===== config.mk =====
export PLATFORM = ihp-sg13g2
export DESIGN_NAME = dac_sample_packer
export DESIGN_NICKNAME = d
export VERILOG_FILES = /design/src/rtl/dac_sample_packer.sv
export SDC_FILE = /design/constraint.sdc
export NUM_CORES = 1
export LEC_CHECK = 0
export BUFFER_PORTS_ARGS = -buffer_cell sg13g2_buf_2
export CORE_MARGIN = 25
export CORE_UTILIZATION = 31
export DETAILED_ROUTE_END_ITERATION = 7
export GPL_TIMING_DRIVEN = 0
export HOLD_SLACK_MARGIN = 0.05
export PLACE_DENSITY = 0.48
export SLEW_MARGIN = 15
export SYNTH_ARGS = -nofsm -noshare
export SYNTH_HDL_FRONTEND = slang
export SYNTH_SLANG_ARGS = --single-unit
export TNS_END_PERCENT = 20

===== constraint.sdc =====
create_clock -name clk -period 1.55 [get_ports clk]
set_input_delay 0.2325 -clock clk [delete_from_list [all_inputs] [get_ports clk]]
set_output_delay 0.2325 -clock clk [all_outputs]
set_load 0.01 [all_outputs]

===== src/rtl/dac_sample_packer.sv =====
// dac_sample_packer: gathers SAMPLE_W-bit samples, one per input beat, into an
// N_LANES-wide word for the DAC bank. Lane 0 sits in the low bits of the word.
// Optional burst padding is enabled by defining DAC_PACKER_PAD_ON_LAST_EN. With
// it, a beat carrying tlast closes the word early and zero-fills the lanes above.
module dac_sample_packer #(
  parameter  int N_LANES  = 16,
  parameter  int SAMPLE_W = 16,
  localparam int OUT_W    = N_LANES * SAMPLE_W,
  localparam int LANE_W   = (N_LANES > 1) ? $clog2(N_LANES) : 1
) (
  input  logic                clk,
  input  logic                rst_n,
  input  logic [SAMPLE_W-1:0] s_axis_tdata,
  input  logic                s_axis_tvalid,
  output logic                s_axis_tready,
  input  logic                s_axis_tlast,
  output logic [OUT_W-1:0]    m_axis_tdata,
  output logic                m_axis_tvalid,
  input  logic                m_axis_tready,
  output logic                m_axis_tlast,
  output logic [31:0]         words_out
);

  logic [LANE_W-1:0] lane_q, lane_d;
  logic [OUT_W-1:0]  acc_q, acc_d;
  logic [OUT_W-1:0]  tdata_q, tdata_d;
  logic              tvalid_q, tvalid_d;
  logic              tlast_q, tlast_d;
  logic [31:0]       words_q, words_d;
  logic              rdy_q;

  logic              would_complete;
  logic              beat;
  logic              complete;
  logic              handshake;
  logic [OUT_W-1:0]  word;

  // Completion detect and input backpressure. Only a beat that would close a
  // word has to wait for the output register to drain.
  always_comb begin
    would_complete = (lane_q == LANE_W'(N_LANES - 1));
`ifdef DAC_PACKER_PAD_ON_LAST_EN
    would_complete = would_complete | s_axis_tlast;
`endif
    s_axis_tready = rdy_q & ~(would_complete & tvalid_q & ~m_axis_tready);
    beat          = s_axis_tvalid & s_axis_tready;
    complete      = beat & would_complete;
    handshake     = tvalid_q & m_axis_tready;
  end

`ifndef DAC_PACKER_PAD_ON_LAST_EN
  logic unused_tlast;
  assign unused_tlast = s_axis_tlast;
`endif

  // Merge the incoming sample into the partial word. Lanes above the current
  // one are forced to zero, which gives the padding for an early close.
  always_comb begin
    word = '0;
    for (int i = 0; i < N_LANES; i++) begin
      if (i < int'(lane_q))
        word[i*SAMPLE_W +: SAMPLE_W] = acc_q[i*SAMPLE_W +: SAMPLE_W];
      else if (i == int'(lane_q))
        word[i*SAMPLE_W +: SAMPLE_W] = s_axis_tdata;
    end
  end

  // Next state: fill lanes, hand a finished word to the output register, and
  // keep tvalid high across a drain that coincides with a new completion.
  always_comb begin
    lane_d   = lane_q;
    acc_d    = acc_q;
    tdata_d  = tdata_q;
    tvalid_d = tvalid_q;
    tlast_d  = tlast_q;
    words_d  = words_q + {31'd0, handshake};
    if (complete) begin
      lane_d   = '0;
      acc_d    = '0;
      tdata_d  = word;
      tvalid_d = 1'b1;
`ifdef DAC_PACKER_PAD_ON_LAST_EN
      tlast_d  = s_axis_tlast;
`else
      tlast_d  = 1'b0;
`endif
    end else begin
      if (beat) begin
        lane_d = lane_q + LANE_W'(1);
        acc_d  = word;
      end
      if (handshake) tvalid_d = 1'b0;
    end
  end

  // State registers. rdy_q holds off the input until the first edge after reset.
  always_ff @(posedge clk or negedge rst_n) begin
    if (!rst_n) begin
      lane_q   <= '0;
      acc_q    <= '0;
      tdata_q  <= '0;
      tvalid_q <= 1'b0;
      tlast_q  <= 1'b0;
      words_q  <= '0;
      rdy_q    <= 1'b0;
    end else begin
      lane_q   <= lane_d;
      acc_q    <= acc_d;
      tdata_q  <= tdata_d;
      tvalid_q <= tvalid_d;
      tlast_q  <= tlast_d;
      words_q  <= words_d;
      rdy_q    <= 1'b1;
    end
  end

  assign m_axis_tdata  = tdata_q;
  assign m_axis_tvalid = tvalid_q;
  assign m_axis_tlast  = tlast_q;
  assign words_out     = words_q;

endmodule


===== ihp-sg13g2_excerpts/config.mk =====
# Some lines of ihp-sg13g2/config.mk
# The design's config.mk overrides what is set with ?=.
export DONT_USE_CELLS += \
sg13g2_lgcp_1 \
sg13g2_sighold \
sg13g2_slgcp_1 \
sg13g2_dfrbp_2
export MIN_ROUTING_LAYER    ?= Metal2
export MAX_ROUTING_LAYER    ?= Metal5

===== ihp-sg13g2_excerpts/tech.lef =====
# Some lines of ihp-sg13g2/lef/sg13g2_tech.lef
LAYER Metal2
  TYPE ROUTING ;
  DIRECTION VERTICAL ;
  PITCH 0.48 ;
  WIDTH 0.20 ;
END Metal2
LAYER Metal3
  TYPE ROUTING ;
  DIRECTION HORIZONTAL ;
  PITCH 0.42 ;
  WIDTH 0.20 ;
END Metal3
LAYER Metal4
  TYPE ROUTING ;
  DIRECTION VERTICAL ;
  PITCH 0.48 ;
  WIDTH 0.20 ;
END Metal4
LAYER Metal5
  TYPE ROUTING ;
  DIRECTION HORIZONTAL ;
  PITCH 0.42 ;
  WIDTH 0.20 ;
END Metal5
# Some lines of ihp-sg13g2/lef/sg13g2_stdcell.lef
SITE CoreSite
  CLASS CORE ;
  SIZE 0.48 BY 3.78 ;
END CoreSite

===== ihp-sg13g2_excerpts/setRC.tcl =====
# Some lines of ihp-sg13g2/setRC.tcl
# kohm/um and pF/um, for estimates until the routed wires are extracted.
set_layer_rc -layer Metal2 -resistance 2.53519E-03 -capacitance 1.69121E-04
set_layer_rc -layer Metal3 -resistance 1.54329E-03 -capacitance 1.82832E-04
set_layer_rc -layer Metal4 -resistance 6.31424E-04 -capacitance 1.66454E-04
set_layer_rc -layer Metal5 -resistance 6.84051E-04 -capacitance 8.57431E-05
set_wire_rc -signal -resistance 2.07259E-03 -capacitance 1.73072E-04
set_wire_rc -clock -resistance 2.48603E-03 -capacitance 1.44812E-04

===== ihp-sg13g2_excerpts/cells.lib =====
/* Excerpt of the cell library that the flow read, with its values unchanged. It holds, for a
   selection of cell families, the type with the most total area after synthesis. Some cells of the
   worst setup path after layout are included. Some of that path's arcs have their delay table, with
   only the index points near the path's slews and loads. Where several tables fit an arc's edges,
   the slowest sets its delay; tables that set no delay on this path are left out. Further tables
   are examples, with their first few index points only. Other cells, attributes and tables are
   omitted. */
/* ihp-sg13g2/lib/sg13g2_stdcell_typ_1p20V_25C.lib */
library (sg13g2_stdcell_typ_1p20V_25C) {
  delay_model : table_lookup;
  capacitive_load_unit (1,pf);
  leakage_power_unit : "1pW";
  time_unit : "1ns";
  voltage_unit : "1V";
  nom_temperature : 25;
  nom_voltage : 1.2;
  operating_conditions (sg13g2_stdcell_typ_1p20V_25C) {
    process : 1;
    temperature : 25;
    voltage : 1.2;
  }
  lu_table_template (TIMING_DELAY_7x7ds1) {
    variable_1 : input_net_transition;
    variable_2 : total_output_net_capacitance;
  }
  power_lut_template (passive_POWER_7x1ds1) {
    variable_1 : input_transition_time;
  }
  cell (sg13g2_a21oi_1) {
    area : 9.072;
    cell_leakage_power : 114.477;
    pin (Y) {
      direction : "output";
      function : "!((A1*A2)+B1)";
      max_capacitance : 0.3;
    }
    pin (A1) {
      direction : "input";
      capacitance : 0.00301392;
      rise_capacitance : 0.00298592;
      fall_capacitance : 0.00304192;
    }
    pin (A2) {
      direction : "input";
      capacitance : 0.00304949;
      rise_capacitance : 0.00309582;
      fall_capacitance : 0.00300316;
    }
    pin (B1) {
      direction : "input";
      capacitance : 0.00287829;
      rise_capacitance : 0.0029488;
      fall_capacitance : 0.00280779;
    }
  }
  cell (sg13g2_buf_1) {
    area : 7.2576;
    pin (X) {
      direction : "output";
      function : "A";
      max_capacitance : 0.3;
      timing () {
        related_pin : "A";
        timing_sense : positive_unate;
        timing_type : combinational;
        cell_fall (TIMING_DELAY_7x7ds1) {
          index_1 ("0.0186, 0.0966");
          index_2 ("0.001, 0.0234, 0.039");
          values ( \
            "0.0526983, 0.107891, 0.142774", \
            "0.0854813, 0.142136, 0.177085" \
          );
        }
      }
    }
    pin (A) {
      direction : "input";
      capacitance : 0.00226339;
      rise_capacitance : 0.00229273;
      fall_capacitance : 0.00223405;
    }
  }
  cell (sg13g2_dfrbpq_1) {
    area : 48.9888;
    cell_leakage_power : 510.516;
    pin (Q) {
      direction : "output";
      function : "IQ";
      max_capacitance : 0.3;
    }
    pin (CLK) {
      direction : "input";
      capacitance : 0.00276968;
      rise_capacitance : 0.00296935;
      fall_capacitance : 0.00253673;
      internal_power () {
        rise_power (passive_POWER_7x1ds1) {
          index_1 ("0.0186, 0.0966, 0.174");
          values ( \
            "0.0110468, 0.0106605, 0.0106869" \
          );
        }
      }
    }
    pin (D) {
      direction : "input";
      capacitance : 0.00141962;
      rise_capacitance : 0.00140953;
      fall_capacitance : 0.00142972;
    }
    pin (RESET_B) {
      direction : "input";
      capacitance : 0.00508666;
      rise_capacitance : 0.00509659;
      fall_capacitance : 0.00507838;
    }
    ff (IQ,IQN) {
      clear : "RESET_B'";
      clocked_on : "CLK";
      next_state : "D";
    }
  }
  cell (sg13g2_dfrbpq_2) {
    area : 50.8032;
    pin (Q) {
      direction : "output";
      function : "IQ";
      max_capacitance : 0.6;
      timing () {
        related_pin : "CLK";
        timing_sense : non_unate;
        timing_type : rising_edge;
        cell_fall (TIMING_DELAY_7x7ds1) {
          index_1 ("0.0186, 0.0966, 0.174");
          index_2 ("0.001, 0.0468, 0.078");
          values ( \
            "0.166796, 0.229169, 0.264228", \
            "0.204373, 0.266674, 0.301771", \
            "0.229688, 0.291984, 0.327085" \
          );
        }
      }
    }
    pin (CLK) {
      direction : "input";
      capacitance : 0.00277906;
      rise_capacitance : 0.00297907;
      fall_capacitance : 0.00254571;
    }
    pin (D) {
      direction : "input";
      capacitance : 0.00142328;
      rise_capacitance : 0.00141333;
      fall_capacitance : 0.00143324;
    }
    pin (RESET_B) {
      direction : "input";
      capacitance : 0.00513072;
      rise_capacitance : 0.00514108;
      fall_capacitance : 0.00512209;
    }
    ff (IQ,IQN) {
      clear : "RESET_B'";
      clocked_on : "CLK";
      next_state : "D";
    }
  }
  cell (sg13g2_nand2_1) {
    area : 7.2576;
    cell_leakage_power : 81.2456;
    pin (Y) {
      direction : "output";
      function : "!(A*B)";
      max_capacitance : 0.3;
    }
    pin (A) {
      direction : "input";
      capacitance : 0.00288593;
      rise_capacitance : 0.00292764;
      fall_capacitance : 0.00284422;
    }
    pin (B) {
      direction : "input";
      capacitance : 0.00297812;
      rise_capacitance : 0.00309603;
      fall_capacitance : 0.0028602;
    }
  }
  cell (sg13g2_nand2b_1) {
    area : 9.072;
    pin (Y) {
      direction : "output";
      function : "!(!A_N*B)";
      max_capacitance : 0.3;
      timing () {
        related_pin : "A_N";
        timing_sense : positive_unate;
        timing_type : combinational;
        cell_fall (TIMING_DELAY_7x7ds1) {
          index_1 ("0.0186, 0.0966");
          index_2 ("0.001, 0.0234, 0.039");
          values ( \
            "0.0626503, 0.158686, 0.222765", \
            "0.0948581, 0.191487, 0.25572" \
          );
        }
      }
    }
    pin (A_N) {
      direction : "input";
      capacitance : 0.00224218;
      rise_capacitance : 0.0022721;
      fall_capacitance : 0.00221226;
    }
    pin (B) {
      direction : "input";
      capacitance : 0.00302537;
      rise_capacitance : 0.00314371;
      fall_capacitance : 0.00290704;
    }
  }
  cell (sg13g2_nor2_1) {
    area : 7.2576;
    cell_leakage_power : 82.9235;
    pin (Y) {
      direction : "output";
      function : "!(A+B)";
      max_capacitance : 0.3;
    }
    pin (A) {
      direction : "input";
      capacitance : 0.00304068;
      rise_capacitance : 0.00301218;
      fall_capacitance : 0.00306918;
    }
    pin (B) {
      direction : "input";
      capacitance : 0.00291906;
      rise_capacitance : 0.00299277;
      fall_capacitance : 0.00284534;
    }
  }
  cell (sg13g2_o21ai_1) {
    area : 9.072;
    cell_leakage_power : 126.64;
    pin (Y) {
      direction : "output";
      function : "!((A1+A2)*B1)";
      max_capacitance : 0.3;
      timing () {
        related_pin : "B1";
        timing_sense : negative_unate;
        timing_type : combinational;
        when : "(!A1 * A2)";
        cell_rise (TIMING_DELAY_7x7ds1) {
          index_1 ("0.0966, 0.174");
          index_2 ("0.001, 0.0234");
          values ( \
            "0.049992, 0.147256", \
            "0.0625123, 0.18345" \
          );
        }
      }
    }
    pin (A1) {
      direction : "input";
      capacitance : 0.00337155;
      rise_capacitance : 0.00346418;
      fall_capacitance : 0.00327892;
    }
    pin (A2) {
      direction : "input";
      capacitance : 0.0033406;
      rise_capacitance : 0.00352754;
      fall_capacitance : 0.00315366;
    }
    pin (B1) {
      direction : "input";
      capacitance : 0.00320963;
      rise_capacitance : 0.00329962;
      fall_capacitance : 0.00311964;
    }
  }
}

# Word-level counts from Yosys, hierarchy flattened
# Cells that the tools add are included.
totals:
  reg_bits: 534
  inputBits: 21
  output_inout_bits: 291
classes:
  n_addsub: 2
  order_cmp: 15
  n_eq_ne: 16
  muxes: 37
  bitwise: 8
  reduce_logical: 3
ops:
  columns: ["cell", "count"]
  rows:
  - ["$mux W16", 31]
  - ["$mux W240", 2]
  - ["$add A32 B1 Y32", 1]
  - ["$eq A4 B4 Y1 const A", 8]
  - ["$lt A4 B4 Y1 const A", 7]
  - ["$eq A3 B4 Y1 const A", 4]
  - ["$lt A3 B4 Y1 const A", 4]
  - ["$eq A2 B4 Y1 const A", 2]
  - ["$lt A1 B4 Y1 const A", 2]
  - ["$lt A2 B4 Y1 const A", 2]
  - ["$mux W4", 2]
  - ["$and A1 B1 Y1", 6]
  - ["$add A4 B1 Y4 const B", 1]
  - ["$eq A1 B4 Y1 const A", 1]
  - ["$eq A4 B4 Y1 const B", 1]
  - ["$logic_not A4 Y1", 1]
  - ["$reduce_bool A2 Y1", 2]
  - ["$mux W1", 2]
  - ["$not A1 Y1", 2]

# Depth between registers and ports, before layout
logic_depth:
  word_depth: 8
  mapped_depth: 10
  ltp_nobuf: 4

# Worst setup path before layout
# OpenSTA, ideal clock, no wires.
synth_timing:
  path_kind: "input port to flip-flop"
  from: "in m_axis_tready"
  to: "reg words_q[22] (netlist: words_out[22])"
  setup_time_ns: 0.124
  arrival_time_ns: 1.110
  required_ns: 1.426
  path_slack_ns: 0.317
  path_stages: 8
  n_path_buf: 4
  cell_sequence: "buf_8 > nand4_1 > buf_4 > or4_1 > buf_4 > buf_16 > nor4_2 > xor2_1"
synth_between:
  elab_chain_len: 2
synth_lines:
  columns: ["item", "line", "source"]
  rows:
  - ["start, declared", "19", "input logic m_axis_tready,"]
  - ["$and A1 B1 Y1", "48", "handshake = tvalid_q & m_axis_tready;"]
  - ["$add A32 B1 Y32", "76", "words_d = words_q + {31'd0, handshake};"]
  - ["via words_d[22]", "29", "logic [31:0] words_q, words_d;"]
  - ["end signal, assigned", "112", "words_q <= words_d;"]
  - ["end, declared", "29", null]
# The timed path passes the listed nets, and every way through them passes these cells.
# A chain may end at the register's enable or synchronous reset.

# Final worst setup path
layout_timing:
  from: "reg lane_q[2]"
  to: "reg acc_q[40]"
layout_between:
  elab_chain_len: 8
  word_cells_on_any_way: 14
  cone_classes: "1 x order compare; 2 x eq/ne; 4 x mux; 6 x bitwise; 1 x reduce/logical"
layout_lines:
  columns: ["item", "line", "source"]
  rows:
  - ["start, declared", "24", "logic [LANE_W-1:0] lane_q, lane_d;"]
  - ["start signal, assigned", "107", "lane_q <= lane_d;"]
  - ["$eq A4 B4 Y1", "41", "would_complete = (lane_q == LANE_W'(N_LANES - 1));"]
  - ["$and A1 B1 Y1 (2 in series)", "45", "s_axis_tready = rdy_q & ~(would_complete & tvalid_q & ~m_axis_tready);"]
  - ["$not A1 Y1", "45", null]
  - ["$and A1 B1 Y1", "45", null]
  - ["$and A1 B1 Y1", "46", "beat = s_axis_tvalid & s_axis_tready;"]
  - ["$and A1 B1 Y1", "47", "complete = beat & would_complete;"]
  - ["$mux W240 or $reduce_bool A2 Y1 (tied branches)", null, null]
  - ["end signal, assigned", "100", "acc_q <= '0;"]
  - ["end signal, assigned", "108", "acc_q <= acc_d;"]
  - ["end, declared", "25", "logic [OUT_W-1:0] acc_q, acc_d;"]
# Several ways; a longest one is shown, not always the timed one. The select of a mux whose other input is x is not followed.

# The excerpt's cells in the synthesized netlist
synth_cell_usage:
  columns: ["cell", "count", "area_um2"]
  rows:
  - ["dfrbpq_1", 534, 26160.0]
  - ["a21oi_1", 310, 2812.3]
  - ["o21ai_1", 259, 2349.6]
  - ["nand2_1", 272, 1974.1]
  - ["nor2_1", 253, 1836.2]
  - ["buf_1", 69, 500.8]
  - ["nand2b_1", 3, 27.2]
  - ["other types (31)", 855, 9716.7]
  - ["all cells", 2555, 45376.9]

# Cell delays on the worst setup path of the routed design
# Loads are pin plus wire capacitance. Wire resistance can move a delay away from a plain table lookup.
layout_path_start:
  path_kind: "flip-flop to flip-flop"
  launch_clock_arrival_ns: 0.3446
layout_path_arcs:
  columns: ["cell", "arc", "edges", "input_wire_delay_ns", "input_transition_ns", "load_cap_pF", "cell_delay_ns", "out_arrival_ns"]
  rows:
  - ["dfrbpq_2", "CLK -> Q", "rise -> fall", 0.0000, 0.0272, 0.0212, 0.1983, 0.5430]
  - ["buf_16", "A -> X", "fall -> fall", 0.0002, 0.0450, 0.0148, 0.0781, 0.6213]
  - ["buf_1", "A -> X", "fall -> fall", 0.0001, 0.0197, 0.0212, 0.1028, 0.7242]
  - ["nand2b_1", "A_N -> Y", "fall -> fall", 0.0004, 0.0737, 0.0044, 0.1000, 0.8246]
  - ["buf_4", "A -> X", "fall -> fall", 0.0000, 0.0409, 0.0257, 0.0901, 0.9148]
  - ["buf_8", "A -> X", "fall -> fall", 0.0004, 0.0338, 0.0416, 0.0840, 0.9992]
  - ["buf_4", "A -> X", "fall -> fall", 0.0005, 0.0305, 0.0789, 0.1196, 1.1193]
  - ["nor4_2", "D -> Y", "fall -> rise", 0.0017, 0.0755, 0.0158, 0.1698, 1.2908]
  - ["buf_4", "A -> X", "rise -> rise", 0.0003, 0.1884, 0.0375, 0.1772, 1.4683]
  - ["buf_4", "A -> X", "rise -> rise", 0.0009, 0.0580, 0.0124, 0.1014, 1.5706]
  - ["buf_4", "A -> X", "rise -> rise", 0.0000, 0.0310, 0.0422, 0.1108, 1.6815]
  - ["nand2_1", "B -> Y", "rise -> fall", 0.0008, 0.0569, 0.0054, 0.0664, 1.7488]
  - ["o21ai_1", "B1 -> Y", "fall -> rise", 0.0000, 0.1078, 0.0048, 0.0688, 1.8176]
layout_capture:
  arrival_time_ns: 1.8176
  required_ns: 1.7590
  path_slack_ns: -0.0586

==> summary.md <==
| Metric | Value |
|---|---|
| Setup ws final | `-58.6 ps` |
| Fill cells | `8963` |
| Die Wd | `433 um` |
| Worst skew pair latency | `360 ps` |
| Maximum clock frequency | `0.622 GHz` |
| Grt ovf | `0` |
| Yosys warning total | `1` |
| Metal2 WL | `approximately 71000 um` |
| Routed vias | `21.1k` |
| Hold path startpoint | `s_axis_tdata[1]` |
| Vias/cell | `6.46` |
| Hold depth | `3` |
| Fin nets | `3273` |
| Period minus WS final | `1610 ps` |
| TritonCTS Buffers | `84` |
| Critical Path AT | `between 1500 and 2000 ps` |
| RSZ-0062 raised after global routing | `yes` |
| I/O pins | `312` |
| Top FF cell, synth | `dfrbpq_1` |
| Max-slew violation count | `0` |
| Core area | `144000 um2` |
| Placed Cells incl. Taps | `3136` |
| Simple-gate portion of the synthesized area | `11.9%` |
| Finish-stage setup viols | `22` |
| Worst r2r path cells | `12` |
| Reg2reg start | `lane_q[2]` |
| Worst-Margin Slew | `543 ps` |
| CP Launch Type | `flip-flop` |
| Global-route wire length before repair | `202000 um` |
| Clk pin slew, worst setup/hold paths | `about 30 ps` |
| Compound-cell area share of the yosys netlist | `between 10 and 15%` |
| Layout cell share with drive strength beyond 1 | `23.5%` |
| Worst hold slack | `158 ps` |
| TritonCTS clock tree | `done` |
| Crit-path max FO | `8` |
| VDD IR max | `0.0268 V` |
| Iter 0 DRT Violations | `1359` |
| Synthesized area | `45400 um2` |
| Initial antenna violation count | `1` |
| Number of max-fanout violations in the final report | `1` |
| Mapped Cells | `2555` |
| Antenna diode count | `0` |
| Buffers on Ports | `292` |
| Initial Util | `31.4%` |
| Setup Skew | `16.3 ps` |
| Clock root cell | `buf_16` |
| Failing checks | `fanout limit, setup timing` |
| H-tree depth | `4` |
| Vert. Die Dim | `~430 um` |
| Seq/Total Area, Yosys | `slightly below 60%` |
| Max cap viols | `0` |
| Vias in the first global route | `between 20k and 25k` |
| Dpl hpwl | `116000 um` |
| Power per cell area | `846 nW/um2` |
| Number of remaining DRC errors | `0` |
| Average size of a mapped cell | `around 18 um2` |
| Mux share of post-synthesis cell area | `2.56%` |
| Worst R2R End | `acc_q[40]` |
| Die area | `187000 um2` |
| Routed wire length | `148000 um` |
| XOR/XNOR Fraction of Synth Area | `under 10%` |
| Wire length on Metal3 | `72100 um` |
| First drt pass iteration count | `5` |
| Synth unique cells | `38` |
| Synthesized net count | `2576` |
| Post-DRT Antenna Nets | `0` |
| Largest net degree at the start of global routing | `17` |
| Slew Limit Headroom | `78.4%` |
| Area growth from synthesis to layout | `24.0%` |
| Final hold viol count | `0` |
| Clk buf depth | `3` |
| Setup crit end kind | `flip-flop` |
| Tap cells | `0` |
| Data required, critical path | `1760 ps` |
| Total track usage | `between 10% and 20%` |
| DR WL/cell | `around 45 um` |
| Status | `complete, but fails checks` |
| Hold EP | `m_axis_tdata[1]` |
| R2R Setup Slk | `-60 ps` |
| Worst min path class | `primary input to flip-flop` |
| Routability cong. | `0.536` |
| CP Class | `flip-flop to flip-flop` |
| Combinational family with the most area after synthesis | `compound AO/OA/AOI/OAI gates` |
| LEAKAGE | `about 6000 nW` |
| Post-Layout Cell Count | `about 3.3k` |
| Clk sinks | `approximately 530` |
| Final Cycle Share | `104%` |
| FP Rows | `100` |
| Metal4 wire len | `4660 um` |
| Flops & latches, synth | `534` |
-- Yosys cell counts, types with 3 or more instances --
master    count  area share [%]
buf_1        69             1.1
nand2_1     272             4.4
and4_1        6            0.19
nor2_1      253             4.0
nor4_2        8            0.38
nor2b_1       6            0.12
inv_1       268             3.2
buf_16       16             1.6
a21oi_2       7            0.22
a22oi_1     128             3.1
dfrbpq_1    534              58
nand2b_1      3           0.060
buf_8        55             2.9
buf_4        53             1.7
nand3_1      38            0.76
a21oi_1     310             6.2
mux2_1       64             2.6
nor4_1       12            0.29
and2_1       11            0.22
nand4_1       9            0.22
nor3_1       43            0.86
nor2_2        4           0.096
buf_2        75             1.5
xnor2_1      19            0.61
o21ai_1     259             5.2
xor2_1       17            0.54
-- routing by layer --
layer | global-route usage, % | vias up | part of all wire, %
Metal1 | - | 10300 | -
Metal2 | 22.5 | 10300 | 48
Metal3 | 17.5 | 519 | 49
Metal4 | 0.418 | 6 | 3.1
Metal5 | 0 | - | 0.026
-- flip-flops by register name, indices dropped and copies added (netlist names) --
| register | flops |
|---|---|
| acc_q | 240 |
| words_out | 32 |
| rdy_q | 1 |
| lane_q | 4 |
| m_axis_tvalid | 1 |
| m_axis_tdata | 256 |
-- power breakdown --
part	total (mW)	internal, mW	switching, mW
combinational	9.39	4.02	5.37
clock	13.7	9.08	4.61
sequential	24.5	23.3	1.17
-- critical path, cell delays in order, from the launching register on --
cell      delay [ps]
dfrbpq_2         200
buf_16            80
buf_1            100
nand2b_1         100
buf_4             90
buf_8             80
buf_4            120
nor4_2           170
buf_4            180
buf_4            100
buf_4            110
nand2_1           70
o21ai_1           70
-- through the flow --
stage / setup WS (ps) / cell area, um2 / total power, mW / setup TNS [ps] / utilization, %
finish: -58.6 / 56300 / 47.6 / -452 / 39.0
CTS: -177 / 55300 / 47.5 / -466 / 38.3
global route: -156 / 56300 / 49.3 / -2910 / 39.0
detailed placement: -979 / 50100 / 33.7 / -338370 / 34.7
floorplan: 317 / 45400 / 29.1 / 0 / -
global placement: -5780 / 48000 / 33.5 / -2853580 / 33.3
-- cell usage in the layout (no fill, tap or decap), types with 3 or more instances in the layout --
cell and n:
dfrbpq_1 529, buf_2 413, a21oi_1 307, nand2_1 272, inv_1 268, buf_1 266, o21ai_1 259, nor2_1 251
a22oi_1 128, buf_16 125, buf_8 91, buf_4 80, mux2_1 64, nand3_1 38, nor3_1 36, xnor2_1 19
xor2_1 17, nor4_2 17, and2_1 10, a21oi_2 10, nand4_1 9, nor3_2 9, and4_1 6, nor2_2 6
nor2b_1 5, dfrbpq_2 5, nand2b_2 3, inv_2 3, nor4_1 3
-- cells by family after synthesis --
kind of cell	after synthesis
mux	64
buf+inv	538
xor+xnor	36
other cells	2
flops	534
simple gates	675
compound gates	706
-- cell type report --
| type | count | area, um2 | area share (%) |
|---|---|---|---|
| Buffer | 264 | 4020 | 7.14 |
| Clock buffer | 97 | 4400 | 7.82 |
| Clock inverter | 1 | 7.26 | 0.0129 |
| Inverter | 270 | 1470 | 2.62 |
| Multi-Input combinational cell | 1481 | 13900 | 24.8 |
| Sequential cell | 534 | 26200 | 46.5 |
| Tie cell | 2 | 14.5 | 0.0258 |
| Timing Repair Buffer | 615 | 6250 | 11.1 |
-- worst max path at each step --
stage	startpoint	end	slack (ps)	depth (start not counted)
CTS	lane_q[0]	s_axis_tready	-180	8
global placement	rst_n	acc_q[106]	-5780	1
global route	lane_q[2]	s_axis_tready	-160	7
finish	lane_q[2]	acc_q[40]	-60	12
detailed placement	lane_q[2]	m_axis_tdata[164]	-980	12
floorplan	m_axis_tready	words_out[22]	320	8
-- timing repair --
| action | CTS | global route |
|---|---|---|
| gates cloned | 0 | 0 |
| gates resized for setup | 165 | 131 |
| setup buffers | 13 | 21 |
| hold buffers | 1 | 0 |
| setup endpoints to repair | 551 | 171 |
| pin swaps | 8 | 20 |
| endpoints found under the hold margin | 2 | 0 |
Power figures use the tool's default switching activity.
